==> src/rtl/pipe_fwd_ctrl.sv <==
// Forwarding and load-use hazard controller: tracks DEPTH in-flight writes after EX,
// forwards the youngest match to the operand buses and drives write-back from the last stage.
module pipe_fwd_ctrl #(
    parameter int XLEN       = 32,
    parameter int REGW       = 5,
    parameter int DEPTH      = 3,
    parameter int LOAD_STAGE = 1,
    parameter int CNTW       = 16
) (
    input  logic            clock,
    input  logic            reset,
    input  logic [REGW-1:0] rs1,
    input  logic [REGW-1:0] rs2,
    input  logic [XLEN-1:0] rf_busA,
    input  logic [XLEN-1:0] rf_busB,
    input  logic            ex_valid,
    input  logic [REGW-1:0] ex_rd,
    input  logic            ex_regwr,
    input  logic            ex_memtoreg,
    input  logic [XLEN-1:0] ex_result,
    input  logic            flush,
    input  logic [XLEN-1:0] mem_rdata,
    output logic [XLEN-1:0] fwd_busA,
    output logic [XLEN-1:0] fwd_busB,
    output logic            stall,
    output logic [REGW-1:0] wb_rd,
    output logic            wb_regwr,
    output logic [XLEN-1:0] wb_data,
    output logic [CNTW-1:0] stall_cnt
);

    logic [DEPTH:1]           st_v;
    logic [DEPTH:1][REGW-1:0] st_rd;
    logic [DEPTH:1]           st_regwr;
    logic [DEPTH:1]           st_mem;
    logic [DEPTH:1][XLEN-1:0] st_data;

    logic [DEPTH:1][XLEN-1:0] eff_data;
    logic [DEPTH:1]           eff_rdy;

    logic                     ex_live;
    logic [1:0][REGW-1:0]     rs_op;
    logic [1:0][XLEN-1:0]     rf_op;
    logic [1:0][XLEN-1:0]     fwd_op;
    logic [1:0]               rdy_op;
    logic [1:0]               hit_op;

    assign ex_live = ex_valid & ~flush;
    assign rs_op   = {rs2, rs1};
    assign rf_op   = {rf_busB, rf_busA};

    // A load is unresolved before LOAD_STAGE and reads the live memory bus at LOAD_STAGE.
    always_comb begin
        eff_data = st_data;
        eff_rdy  = '1;
        for (int s = 1; s <= DEPTH; s++) begin
            if (st_mem[s]) begin
                if (s < LOAD_STAGE)
                    eff_rdy[s] = 1'b0;
                else if (s == LOAD_STAGE)
                    eff_data[s] = mem_rdata;
            end
        end
    end

    always_comb begin
        fwd_op = rf_op;
        rdy_op = '1;
        hit_op = '0;
        for (int op = 0; op < 2; op++) begin
            if (rs_op[op] == '0) begin
                fwd_op[op] = '0;
            end else begin
                if (ex_live && ex_regwr && ex_rd == rs_op[op]) begin
                    hit_op[op] = 1'b1;
                    fwd_op[op] = ex_result;
                    rdy_op[op] = ~ex_memtoreg;
                end
                for (int s = 1; s <= DEPTH; s++) begin
                    if (!hit_op[op] && st_v[s] && st_regwr[s] && st_rd[s] == rs_op[op]) begin
                        hit_op[op] = 1'b1;
                        fwd_op[op] = eff_data[s];
                        rdy_op[op] = eff_rdy[s];
                    end
                end
            end
        end
    end

    assign fwd_busA = fwd_op[0];
    assign fwd_busB = fwd_op[1];
    assign stall    = ~rdy_op[0] | ~rdy_op[1];

    assign wb_rd    = st_rd[DEPTH];
    assign wb_regwr = st_v[DEPTH] & st_regwr[DEPTH] & (st_rd[DEPTH] != '0);
    assign wb_data  = eff_data[DEPTH];

    always_ff @(posedge clock) begin
        if (!reset) begin
            st_v      <= '0;
            stall_cnt <= '0;
        end else begin
            st_v[1]     <= ex_live & ~stall;
            st_rd[1]    <= ex_rd;
            st_regwr[1] <= ex_regwr;
            st_mem[1]   <= ex_memtoreg;
            st_data[1]  <= ex_result;
            for (int s = 2; s <= DEPTH; s++) begin
                st_v[s]     <= st_v[s-1];
                st_rd[s]    <= st_rd[s-1];
                st_regwr[s] <= st_regwr[s-1];
                st_mem[s]   <= st_mem[s-1];
                // Load data is captured as the entry leaves LOAD_STAGE.
                if ((s - 1) == LOAD_STAGE && st_mem[s-1])
                    st_data[s] <= mem_rdata;
                else
                    st_data[s] <= st_data[s-1];
            end
            if (stall && (stall_cnt != '1))
                stall_cnt <= stall_cnt + CNTW'(1);
        end
    end

endmodule

==> config.mk <==
export PLATFORM = asap7
export DESIGN_NAME = pipe_fwd_ctrl
export DESIGN_NICKNAME = d
export VERILOG_FILES = /design/src/rtl/pipe_fwd_ctrl.sv
export SDC_FILE = /design/constraint.sdc
export NUM_CORES = 1
export LEC_CHECK = 0
export BUFFER_PORTS_ARGS = -buffer_cell BUFx2_ASAP7_75t_R
export CAP_MARGIN = 20
export CORE_MARGIN = 1.5
export CORE_UTILIZATION = 50
export CORNER = TC
export DETAILED_ROUTE_END_ITERATION = 8
export PLACE_DENSITY = 0.77
export SETUP_SLACK_MARGIN = 15.0
export SLEW_MARGIN = 20
export SYNTH_ARGS = -nofsm -noshare
export SYNTH_HDL_FRONTEND = slang
export SYNTH_SLANG_ARGS = --single-unit
==> constraint.sdc <==
# times in ps, capacitances in fF
create_clock -name clock -period 640 [get_ports clock]
set_input_delay 0 -clock clock [delete_from_list [all_inputs] [get_ports clock]]
set_output_delay 0 -clock clock [all_outputs]
set_load 5 [all_outputs]
==> reports/qor.csv, run 1 <==
metric,value,unit
Multi-input gate area,80.5,um2
total number of vias,13000,
Tmin final,589,ps
CP endpoint kind,primary output,
Longest Clk Path Bufs,2,
Slew Limit Fails,0,
Final Hold Viols,0,
number of global-route vias before repair,11800,
total gr overflow,0,
part of the cycle the worst path needs,92.1,%
Mapped Cells,1158,
Netlist cell types,44,
CTS sink count,134,
Diodes inserted,0,
GR Util M4,4.75,%
Max-cap violations,0,
most common cell in the synthesized netlist,INVx1,
busiest grt layer,M2,
TNS Setup,0,ps
Sw Ratio,31.3,%
Die Wd,19.4,um
Total Power,0.000805,W
slew of the pin with the lowest slew margin,239,ps
largest stage delay on the critical path,126,ps
CP arrival,589,ps
Core Region,266,um2
critical path cell sequence,"XOR2x2, AND5x2, AOI22x1, BUFx3, AND4x1, AO222x2, BUFx2",
TritonCTS buffer count,17,
crit start category,register,
Routability Congestion,0.579,
final-layout fill cell count,1390,
Mapped Area,135,um2
hpwl dp,2830,um
first-pass GRT wire length,6340,um
Worst VDD drop,2.05,mV
Syn Area/Cell,0.117,um2
die height,19.4,um
combinational power share,31.0,%
drt total wl,4200,um
largest net degree at the start of global routing,104,
Slowest cell on crit path,AND4x1,
boundary pin count,268,
DRC viols,0,
Synth Register Bits,134,
PwrDens,4680,mW/mm2
Synth async-reset ratio,0,%
final setup vio count,0,
share of the synthesized area in the top cell type,28.9,%
fin nets,1706,
GR Util M3,25.4,%
Yosys top cell by area,DFFHQNx1,
CTS Root Cell,BUFx4,
Slew headroom,25.2,%
die area,378,um2
row count,60,
dpl ws,105,ps
Syn Nets,1307,
CTS tree,built,
CP Class,register to primary output,
yosys warns,1,
Layout Skew,6.33,ps
status,"finished, final reports clean",
Layout area overhead,27.1,%
ys flop type,DFFHQNx1,
Flop pwr share,37.3,%
synth cell count leaders,"INVx1, DFFHQNx1, AND2x2, BUFx2, AO21x1",
H-tree level count,4,
Antenna Nets Post-Route,0,
I/O Buffers,267,
Worst Path Required,640,ps
share of layout cells above drive strength 1,56.3,%
register area share after synthesis,28.9,%
Starting DRT DRC Count,312,
Clock Latency Late Sink,85,ps
sw power,0.000252,W
"critical path fanouts, max",24,
clk slew on worst S/H paths,16,ps
total track usage,12.9,%
Worst Slack Setup Final,50.6,ps
Clk network pwr share,31.7,%
Fmax,1700,MHz
internal power,0.000553,W
Worst Hold Class,input port to register,
WL/cell,2.49,um
register area,39.1,um2
1st-pass router iterations,4,
M2 usage,28.9,%
RSZ-0062 raised after global routing,false,
Via-to-Cell Ratio,7.69,
final design utilization,64.7,%
Initial Util,50.9,%
leakage,149,nW
"top cells by area, synth","DFFHQNx1, AND2x2, AO222x2",
## state kept, by name, summed over array words and instances, names as in the netlist
name	cells
eff_data	32
st_data	32
wb_data	32
stall_cnt	16
st_rd	10
wb_rd	5
st_regwr	3
st_v	3
st_mem	1
## through the flow
stage	instance area, um2	hold WS, ps	instances
6_report	172	5.59	1688
3_3_place_gp	150	30.1	1429
3_5_place_dp	150	30.5	1429
5_1_grt	172	3.00	1688
4_1_cts	171	0.376	1683
2_1_floorplan	135	8.20	1158
## worst max-delay path, delay by kind of cell (launching register included)
| kind | cells | cell delay [ps] |
|---|---|---|
| simple gates | 2 | 157 |
| buf+inv | 2 | 87 |
| compound gates | 2 | 119 |
| flops | 1 | 76 |
| xor+xnor | 1 | 41 |
## logic make-up after synthesis
logic type | synth area share, %
XOR/XNOR | 4.27
flip-flops | 28.9
buffers and inverters | 11.6
AO/OA/AOI/OAI | 28.4
AND/OR/NAND/NOR | 26.8
## worst paths after layout
path,startpoint,endpoint,slack (ps),depth (start not counted)
max reg2reg,stall_cnt[1],stall_cnt[5],246,6
max,st_rd[4],fwd_busA[18],51,7
min,ex_result[23],st_data[23],6,6
min reg2reg,st_v[1],st_v[2],56,1
## final cells by class
| class | count | share of cell area (%) |
|---|---|---|
| multi-input combinational | 757 | 46.8 |
| sequential | 134 | 22.7 |
| timing repair buffer | 504 | 21.8 |
| inverter | 143 | 3.65 |
| clock buffer | 21 | 2.52 |
| tap | 120 | 2.03 |
| clock inverter | 9 | 0.458 |
## metal layers
metal / vias up / wire [um]
M1: 4821 / -
M2: 6761 / 1430
M3: 1197 / 1960
M4: 197 / 604
M5: 0 / 206
M6: 0 / 0
M7: - / 0
## cell usage in the layout (no fill, tap or decap), types with 18 or more instances in the layout
cell type,n
XNOR2x2,18
AO32x1,30
DFFHQNx1,134
OR3x1,63
BUFx10,18
BUFx2,492
AO222x2,52
OA211x2,27
AND4x1,23
NOR2x1,25
XOR2x2,18
INVx1,142
NAND2x1,95
OA21x2,84
AND2x2,116
AO21x1,102
OR4x1,21
## power groups by stage
stage / clock, W / combinational [W] / sequential, W
after global placement: 0 / 0.000219 / 0.000307
after CTS: 0.000256 / 0.000247 / 0.000300
after global routing: 0.000264 / 0.000259 / 0.000302
after floorplan: 0 / 0.000180 / 0.000304
final: 0.000255 / 0.000250 / 0.000300
after detailed placement: 0 / 0.000220 / 0.000307
## timing repair
action	in CTS	in global routing
hold endpoints to repair	96	2
endpoints found under the setup margin	1	26
gates resized for setup	1	1
setup buffers	0	0
hold buffers	224	2
(Power assumes the default switching activity.)
==> inputs of run 2 (changes only) <==
--- a/config.mk
+++ b/config.mk
@@ -12,6 +12,7 @@
 export CORNER = TC
 export DETAILED_ROUTE_END_ITERATION = 8
 export PLACE_DENSITY = 0.77
+export RECOVER_POWER = 25
 export SETUP_SLACK_MARGIN = 15.0
 export SLEW_MARGIN = 20
 export SYNTH_ARGS = -nofsm -noshare
==> run 2 against run 1 <==
  * The flow now finishes with violations (max-slew violations)
  * Sequential power about the same
  * Critical endpoint unchanged
  * Utilization decreased by 0.19 points
  * Hold slack lost 0.11 ps
  * Register-to-register slack is essentially flat
  * Fmax rose by 0.27%
  * Routed wire length rose by 0.29%
  * Sequential share of layout area rose by 0.066 points
  * Setup slack gained 1.6 ps
  * Final cell count unchanged
  * Global-route usage stayed put
  * Critical path depth unchanged
==> reports/qor.csv, run 2 (synthesis gave the netlist of run 1 again) <==
metric,value,unit,change
final setup vio count,0,,unchanged
PwrDens,4690,mW/mm2,was 4680 mW/mm2
Starting DRT DRC Count,366,,was 312
setup bufs post-CTS,0,,unchanged
first-pass GRT wire length,6340,um,unchanged
Worst Path Required,640,ps,about the same
combinational power share,31.0,%,about the same
internal power,0.000553,W,about the same
largest stage delay on the critical path,127,ps,was 126 ps
slew of the pin with the lowest slew margin,401,ps,was 239 ps
row count,60,,unchanged
share of layout cells above drive strength 1,56.2,%,was 56.3%
Initial Util,50.9,%,unchanged
Sw Ratio,31.3,%,about the same
largest net degree at the start of global routing,104,,unchanged
die height,19.4,um,unchanged
drt total wl,4210,um,was 4200 um
Via-to-Cell Ratio,7.70,,was 7.69
Fmax,1700,MHz,about the same
most frequent cells in the layout,"BUFx2, INVx1, DFFHQNx1, AND2x2, AO21x1",,unchanged
Max-cap violations,0,,unchanged
WL/cell,2.49,um,about the same
Final Hold Viols,0,,unchanged
Core Region,266,um2,unchanged
critical path cell sequence,"XOR2x2, AND5x2, AOI22x1, BUFx3, AND4x1, AO222x2, BUFx2",,unchanged
1st-pass router iterations,5,,was 4
RSZ-0062 raised after global routing,false,,unchanged
Worst Hold Class,input port to register,,unchanged
CP arrival,588,ps,was 589 ps
Layout area overhead,26.8,%,was 27.1%
CTS sink count,134,,unchanged
I/O Buffers,267,,unchanged
clk slew on worst S/H paths,16,ps,about the same
Layout Skew,6.72,ps,was 6.33 ps
Longest Clk Path Bufs,2,,unchanged
boundary pin count,268,,unchanged
Slowest cell on crit path,AND4x1,,unchanged
TritonCTS buffer count,17,,unchanged
die area,378,um2,unchanged
Finished Layout Cells,1688,,unchanged
Worst Path Buf+Inv,2,,unchanged
Slew headroom,-25.4,%,was 25.2%
CP Class,register to primary output,,unchanged
number of global-route vias before repair,11800,,unchanged
status,"finished, violations left",,"was finished, final reports clean"
Antenna Nets Post-Route,0,,unchanged
"delay-heaviest family, CP",simple AND/OR/NAND/NOR gates,,unchanged
leakage,148,nW,was 149 nW
total track usage,12.9,%,unchanged
Routability Congestion,0.579,,unchanged
Cells after DPL,1429,,unchanged
sw power,0.000252,W,about the same
Die Wd,19.4,um,unchanged
CTS Root Cell,BUFx4,,unchanged
"commonest non-fill, non-tap cell in the layout",BUFx2,,unchanged
hpwl dp,2830,um,unchanged
crit start category,register,,unchanged
Slew Limit Fails,44,,was 0
Clock Latency Late Sink,86,ps,was 85 ps
fin nets,1706,,unchanged
failing checks,max-slew violations,,
CP endpoint kind,primary output,,unchanged
Clk network pwr share,31.7,%,about the same
total gr overflow,0,,unchanged
Worst VDD drop,2.04,mV,was 2.05 mV
total number of vias,13000,,about the same
final design utilization,64.5,%,was 64.7%
TNS Setup,0,ps,unchanged
H-tree level count,4,,unchanged
Flop pwr share,37.3,%,about the same
part of the cycle the worst path needs,91.8,%,was 92.1%
"critical path fanouts, max",24,,unchanged
DRC viols,0,,unchanged
CTS tree,built,,unchanged
Final Hold Slack,5.48,ps,was 5.59 ps
Diodes inserted,0,,unchanged
Tmin final,588,ps,was 589 ps
-- run 2: per-layer routing --
layer	vias up	share of wire [%]	track usage (%)	wire length (um)
M1	4821	-	-	-
M2	6730	34	28.9	1420
M3	1237	47	25.4	1960
M4	211	15	4.75	622
M5	0	5.0	3.91	209
M6	0	0	0	0
M7	-	0	0	0
-- run 2: through the flow --
| step | worst slack (ps) | instance area (um2) | total power, W |
|---|---|---|---|
| 4_1_cts | 19.6 | 171 | 0.000803 |
| 3_5_place_dp | 105 | 150 | 0.000527 |
| 6_report | 52.2 | 172 | 0.000805 |
| 2_1_floorplan | 289 | 135 | 0.000484 |
| 5_1_grt | 38.8 | 172 | 0.000825 |
| 3_3_place_gp | 119 | 150 | 0.000526 |
-- run 2: path summary, 6_finish.rpt --
kind	startpoint	to	slack, ps	depth (start not counted)
worst max-delay path	st_rd[4]	fwd_busA[18]	52	7
worst min-delay path	ex_result[23]	st_data[23]	5	6
worst max register to register	stall_cnt[1]	stall_cnt[5]	245	6
worst min register to register	st_v[1]	st_v[2]	56	1
-- run 2: repair_timing --
action,4_1_cts,5_1_grt
hold buffers,224,2
resized for setup,1,1
endpoints found under the hold margin,96,2
endpoints found under the setup margin,1,26
-- run 2: final cells by class --
| class | count | area, um2 |
|---|---|---|
| well taps | 120 | 3.50 |
| inverters | 143 | 6.25 |
| repair buffers | 504 | 37.0 |
| multi-input cells | 757 | 80.5 |
| fillers | 1393 | 94.4 |
| clock inverters | 9 | 0.787 |
| flip-flops and latches | 134 | 39.1 |
| clock buffers | 21 | 4.33 |
-- run 2: power by group through the flow --
| stage | combinational, W | clock, W | sequential (W) |
|---|---|---|---|
| 6_report | 0.000250 | 0.000255 | 0.000300 |
| 5_1_grt | 0.000259 | 0.000264 | 0.000302 |
| 4_1_cts | 0.000247 | 0.000256 | 0.000300 |
| 3_5_place_dp | 0.000220 | 0 | 0.000307 |
| 3_3_place_gp | 0.000219 | 0 | 0.000307 |
| 2_1_floorplan | 0.000180 | 0 | 0.000304 |
-- run 2: worst register-to-register path, stage by stage (launching register included) --
cell	delay, ps
DFFHQNx1	64
OR4x2	56
OR4x1	52
OR5x1	58
OA211x2	80
NAND3x2	39
AND3x2	32
==> inputs of run 3 (changes only) <==
--- a/config.mk
+++ b/config.mk
@@ -10,6 +10,7 @@
 export CORE_MARGIN = 1.5
 export CORE_UTILIZATION = 50
 export CORNER = TC
+export CTS_BUF_LIST = BUFx16f_ASAP7_75t_R
 export DETAILED_ROUTE_END_ITERATION = 8
 export PLACE_DENSITY = 0.77
 export RECOVER_POWER = 25
==> run 3 against run 2 <==
  * Routed wire length fell by 3.8%
  * Combinational power down 6%
  * Final area is 4.0% lower
  * The run still ends with max-slew violations unresolved
  * Clock power is 26% higher
==> reports/qor.csv, run 3 (synthesis gave the netlist of run 1 again) <==
metric,value,unit,change
CTS sink count,134,,unchanged
Sw Ratio,30.5,%,was 31.3%
sw power,0.000261,W,was 0.000252 W
Max-cap violations,0,,unchanged
Final Hold Viols,0,,unchanged
Starting DRT DRC Count,326,,was 366
Flop pwr share,35.2,%,was 37.3%
WL M2,1410,um,was 1420 um
PwrDens,5200,mW/mm2,was 4690 mW/mm2
dpl ws,105,ps,unchanged
boundary pin count,268,,unchanged
Clk network pwr share,37.4,%,was 31.7%
Antenna Nets Post-Route,0,,unchanged
most frequent cells in the layout,"BUFx2, INVx1, DFFHQNx1, AND2x2, AO21x1",,unchanged
hpwl dp,2830,um,unchanged
Diodes inserted,0,,unchanged
drt total wl,4050,um,was 4210 um
crit path from,st_rd[0],,was st_rd[4]
CTS Root Cell,BUFx16f,,was BUFx4
Hold Crit Start,ex_result[21],,was ex_result[23]
CP arrival,604,ps,was 588 ps
CTS tree,built,,unchanged
Routability Congestion,0.579,,unchanged
CP Class,register to primary output,,unchanged
Die Wd,19.4,um,unchanged
Worst Hold Class,input port to register,,unchanged
Layout area overhead,21.8,%,was 26.8%
failing checks,max-slew violations,,unchanged
combinational power share,27.3,%,was 31.0%
status,"finished, violations left",,unchanged
Via-to-Cell Ratio,7.85,,was 7.70
CP endpoint kind,primary output,,unchanged
final setup vio count,0,,unchanged
part of the cycle the worst path needs,94.4,%,was 91.8%
first-pass GRT wire length,6080,um,was 6340 um
"critical path fanouts, max",31,,was 24
Slew headroom,-26.1,%,was -25.4%
Slew Limit Fails,44,,unchanged
Worst Slack Setup Final,35.6,ps,was 52.2 ps
die height,19.4,um,unchanged
DR WL M4,591,um,was 622 um
Worst Path Required,640,ps,about the same
Worst VDD drop,3.10,mV,was 2.04 mV
leakage,142,nW,was 148 nW
Initial Util,50.9,%,unchanged
Final Hold Slack,1.38,ps,was 5.48 ps
total gr overflow,0,,unchanged
WL/cell,2.58,um,was 2.49 um
Fmax,1650,MHz,was 1700 MHz
crit start category,register,,unchanged
Clock Latency Late Sink,62,ps,was 86 ps
TNS Setup,0,ps,unchanged
fin nets,1586,,"was 1,706"
Layout Skew,8.25,ps,was 6.72 ps
H-tree level count,4,,unchanged
total number of vias,12300,,"was 13,000"
internal power,0.000595,W,was 0.000553 W
Core Region,266,um2,unchanged
total track usage,12.4,%,was 12.9%
Longest Clk Path Bufs,2,,unchanged
setup bufs post-CTS,0,,unchanged
largest net degree at the start of global routing,104,,unchanged
1st-pass router iterations,4,,was 5
R2R Path Start,stall_cnt[1],,unchanged
WL M3,1840,um,was 1960 um
clk slew on worst S/H paths,12,ps,was 16 ps
RSZ-0062 raised after global routing,false,,unchanged
"commonest non-fill, non-tap cell in the layout",BUFx2,,unchanged
number of global-route vias before repair,11100,,"was 11,800"
die area,378,um2,unchanged
final design utilization,61.9,%,was 64.5%
slew of the pin with the lowest slew margin,404,ps,was 401 ps
TritonCTS buffer count,17,,unchanged
Tmin final,604,ps,was 588 ps
final-layout fill cell count,1432,,"was 1,393"
row count,60,,unchanged
share of layout cells above drive strength 1,52.5,%,was 56.2%
I/O Buffers,267,,unchanged
DRC viols,0,,unchanged
-- run 3: per-layer routing --
| metal | global-route usage (%) | vias to the layer above | part of all wire, % |
|---|---|---|---|
| M1 | - | 4581 | - |
| M2 | 28.1 | 6377 | 35 |
| M3 | 23.8 | 1132 | 45 |
| M4 | 4.66 | 215 | 15 |
| M5 | 4.12 | 0 | 5.3 |
| M6 | 0 | 0 | 0 |
| M7 | 0 | - | 0 |
-- run 3: layout make-up --
cell class	instances	area, um2	area share (%)
Clock buffer	18	5.77	3.50
Clock inverter	12	0.962	0.584
Inverter	143	6.25	3.80
Multi-Input combinational cell	757	80.5	48.9
Sequential cell	134	39.1	23.7
Tap cell	120	3.50	2.12
Timing Repair Buffer	384	28.7	17.4
-- run 3: worst max-delay path, stage by stage, from the launching register on --
cell and delay (ps):
DFFHQNx1 68, XOR2x2 44, AND2x2 73, AO32x1 106, NOR3x1 87, AND2x2 80, AO32x1 50, BUFx2 29
-- run 3: power by group through the flow --
stage | clock network, W | registers, W | logic, W
6_report | 0.000321 | 0.000302 | 0.000234
5_1_grt | 0.000330 | 0.000303 | 0.000243
4_1_cts | 0.000322 | 0.000302 | 0.000232
3_5_place_dp | 0 | 0.000307 | 0.000220
3_3_place_gp | 0 | 0.000307 | 0.000219
2_1_floorplan | 0 | 0.000304 | 0.000180
-- run 3: metrics by stage --
stage | total power, W | instances | area, um2
6_report | 0.000856 | 1568 | 165
4_1_cts | 0.000856 | 1565 | 164
2_1_floorplan | 0.000484 | 1158 | 135
5_1_grt | 0.000876 | 1568 | 165
3_5_place_dp | 0.000527 | 1429 | 150
3_3_place_gp | 0.000526 | 1429 | 150
-- run 3: what timing repair did --
item                                    in CTS  in global routing
endpoints found under the setup margin       0                  8
endpoints found under the hold margin       73                  0
hold buffers                               106                  0
resized for setup                            0                  1
-- run 3: path summary, 6_finish.rpt --
| path | end | cells past startpoint | slack, ps |
|---|---|---|---|
| worst max-delay path | fwd_busB[14] | 7 | 36 |
| worst min-delay path | st_data[21] | 4 | 1 |
| worst max register to register | stall_cnt[5] | 6 | 246 |
| worst min register to register | st_v[2] | 1 | 55 |
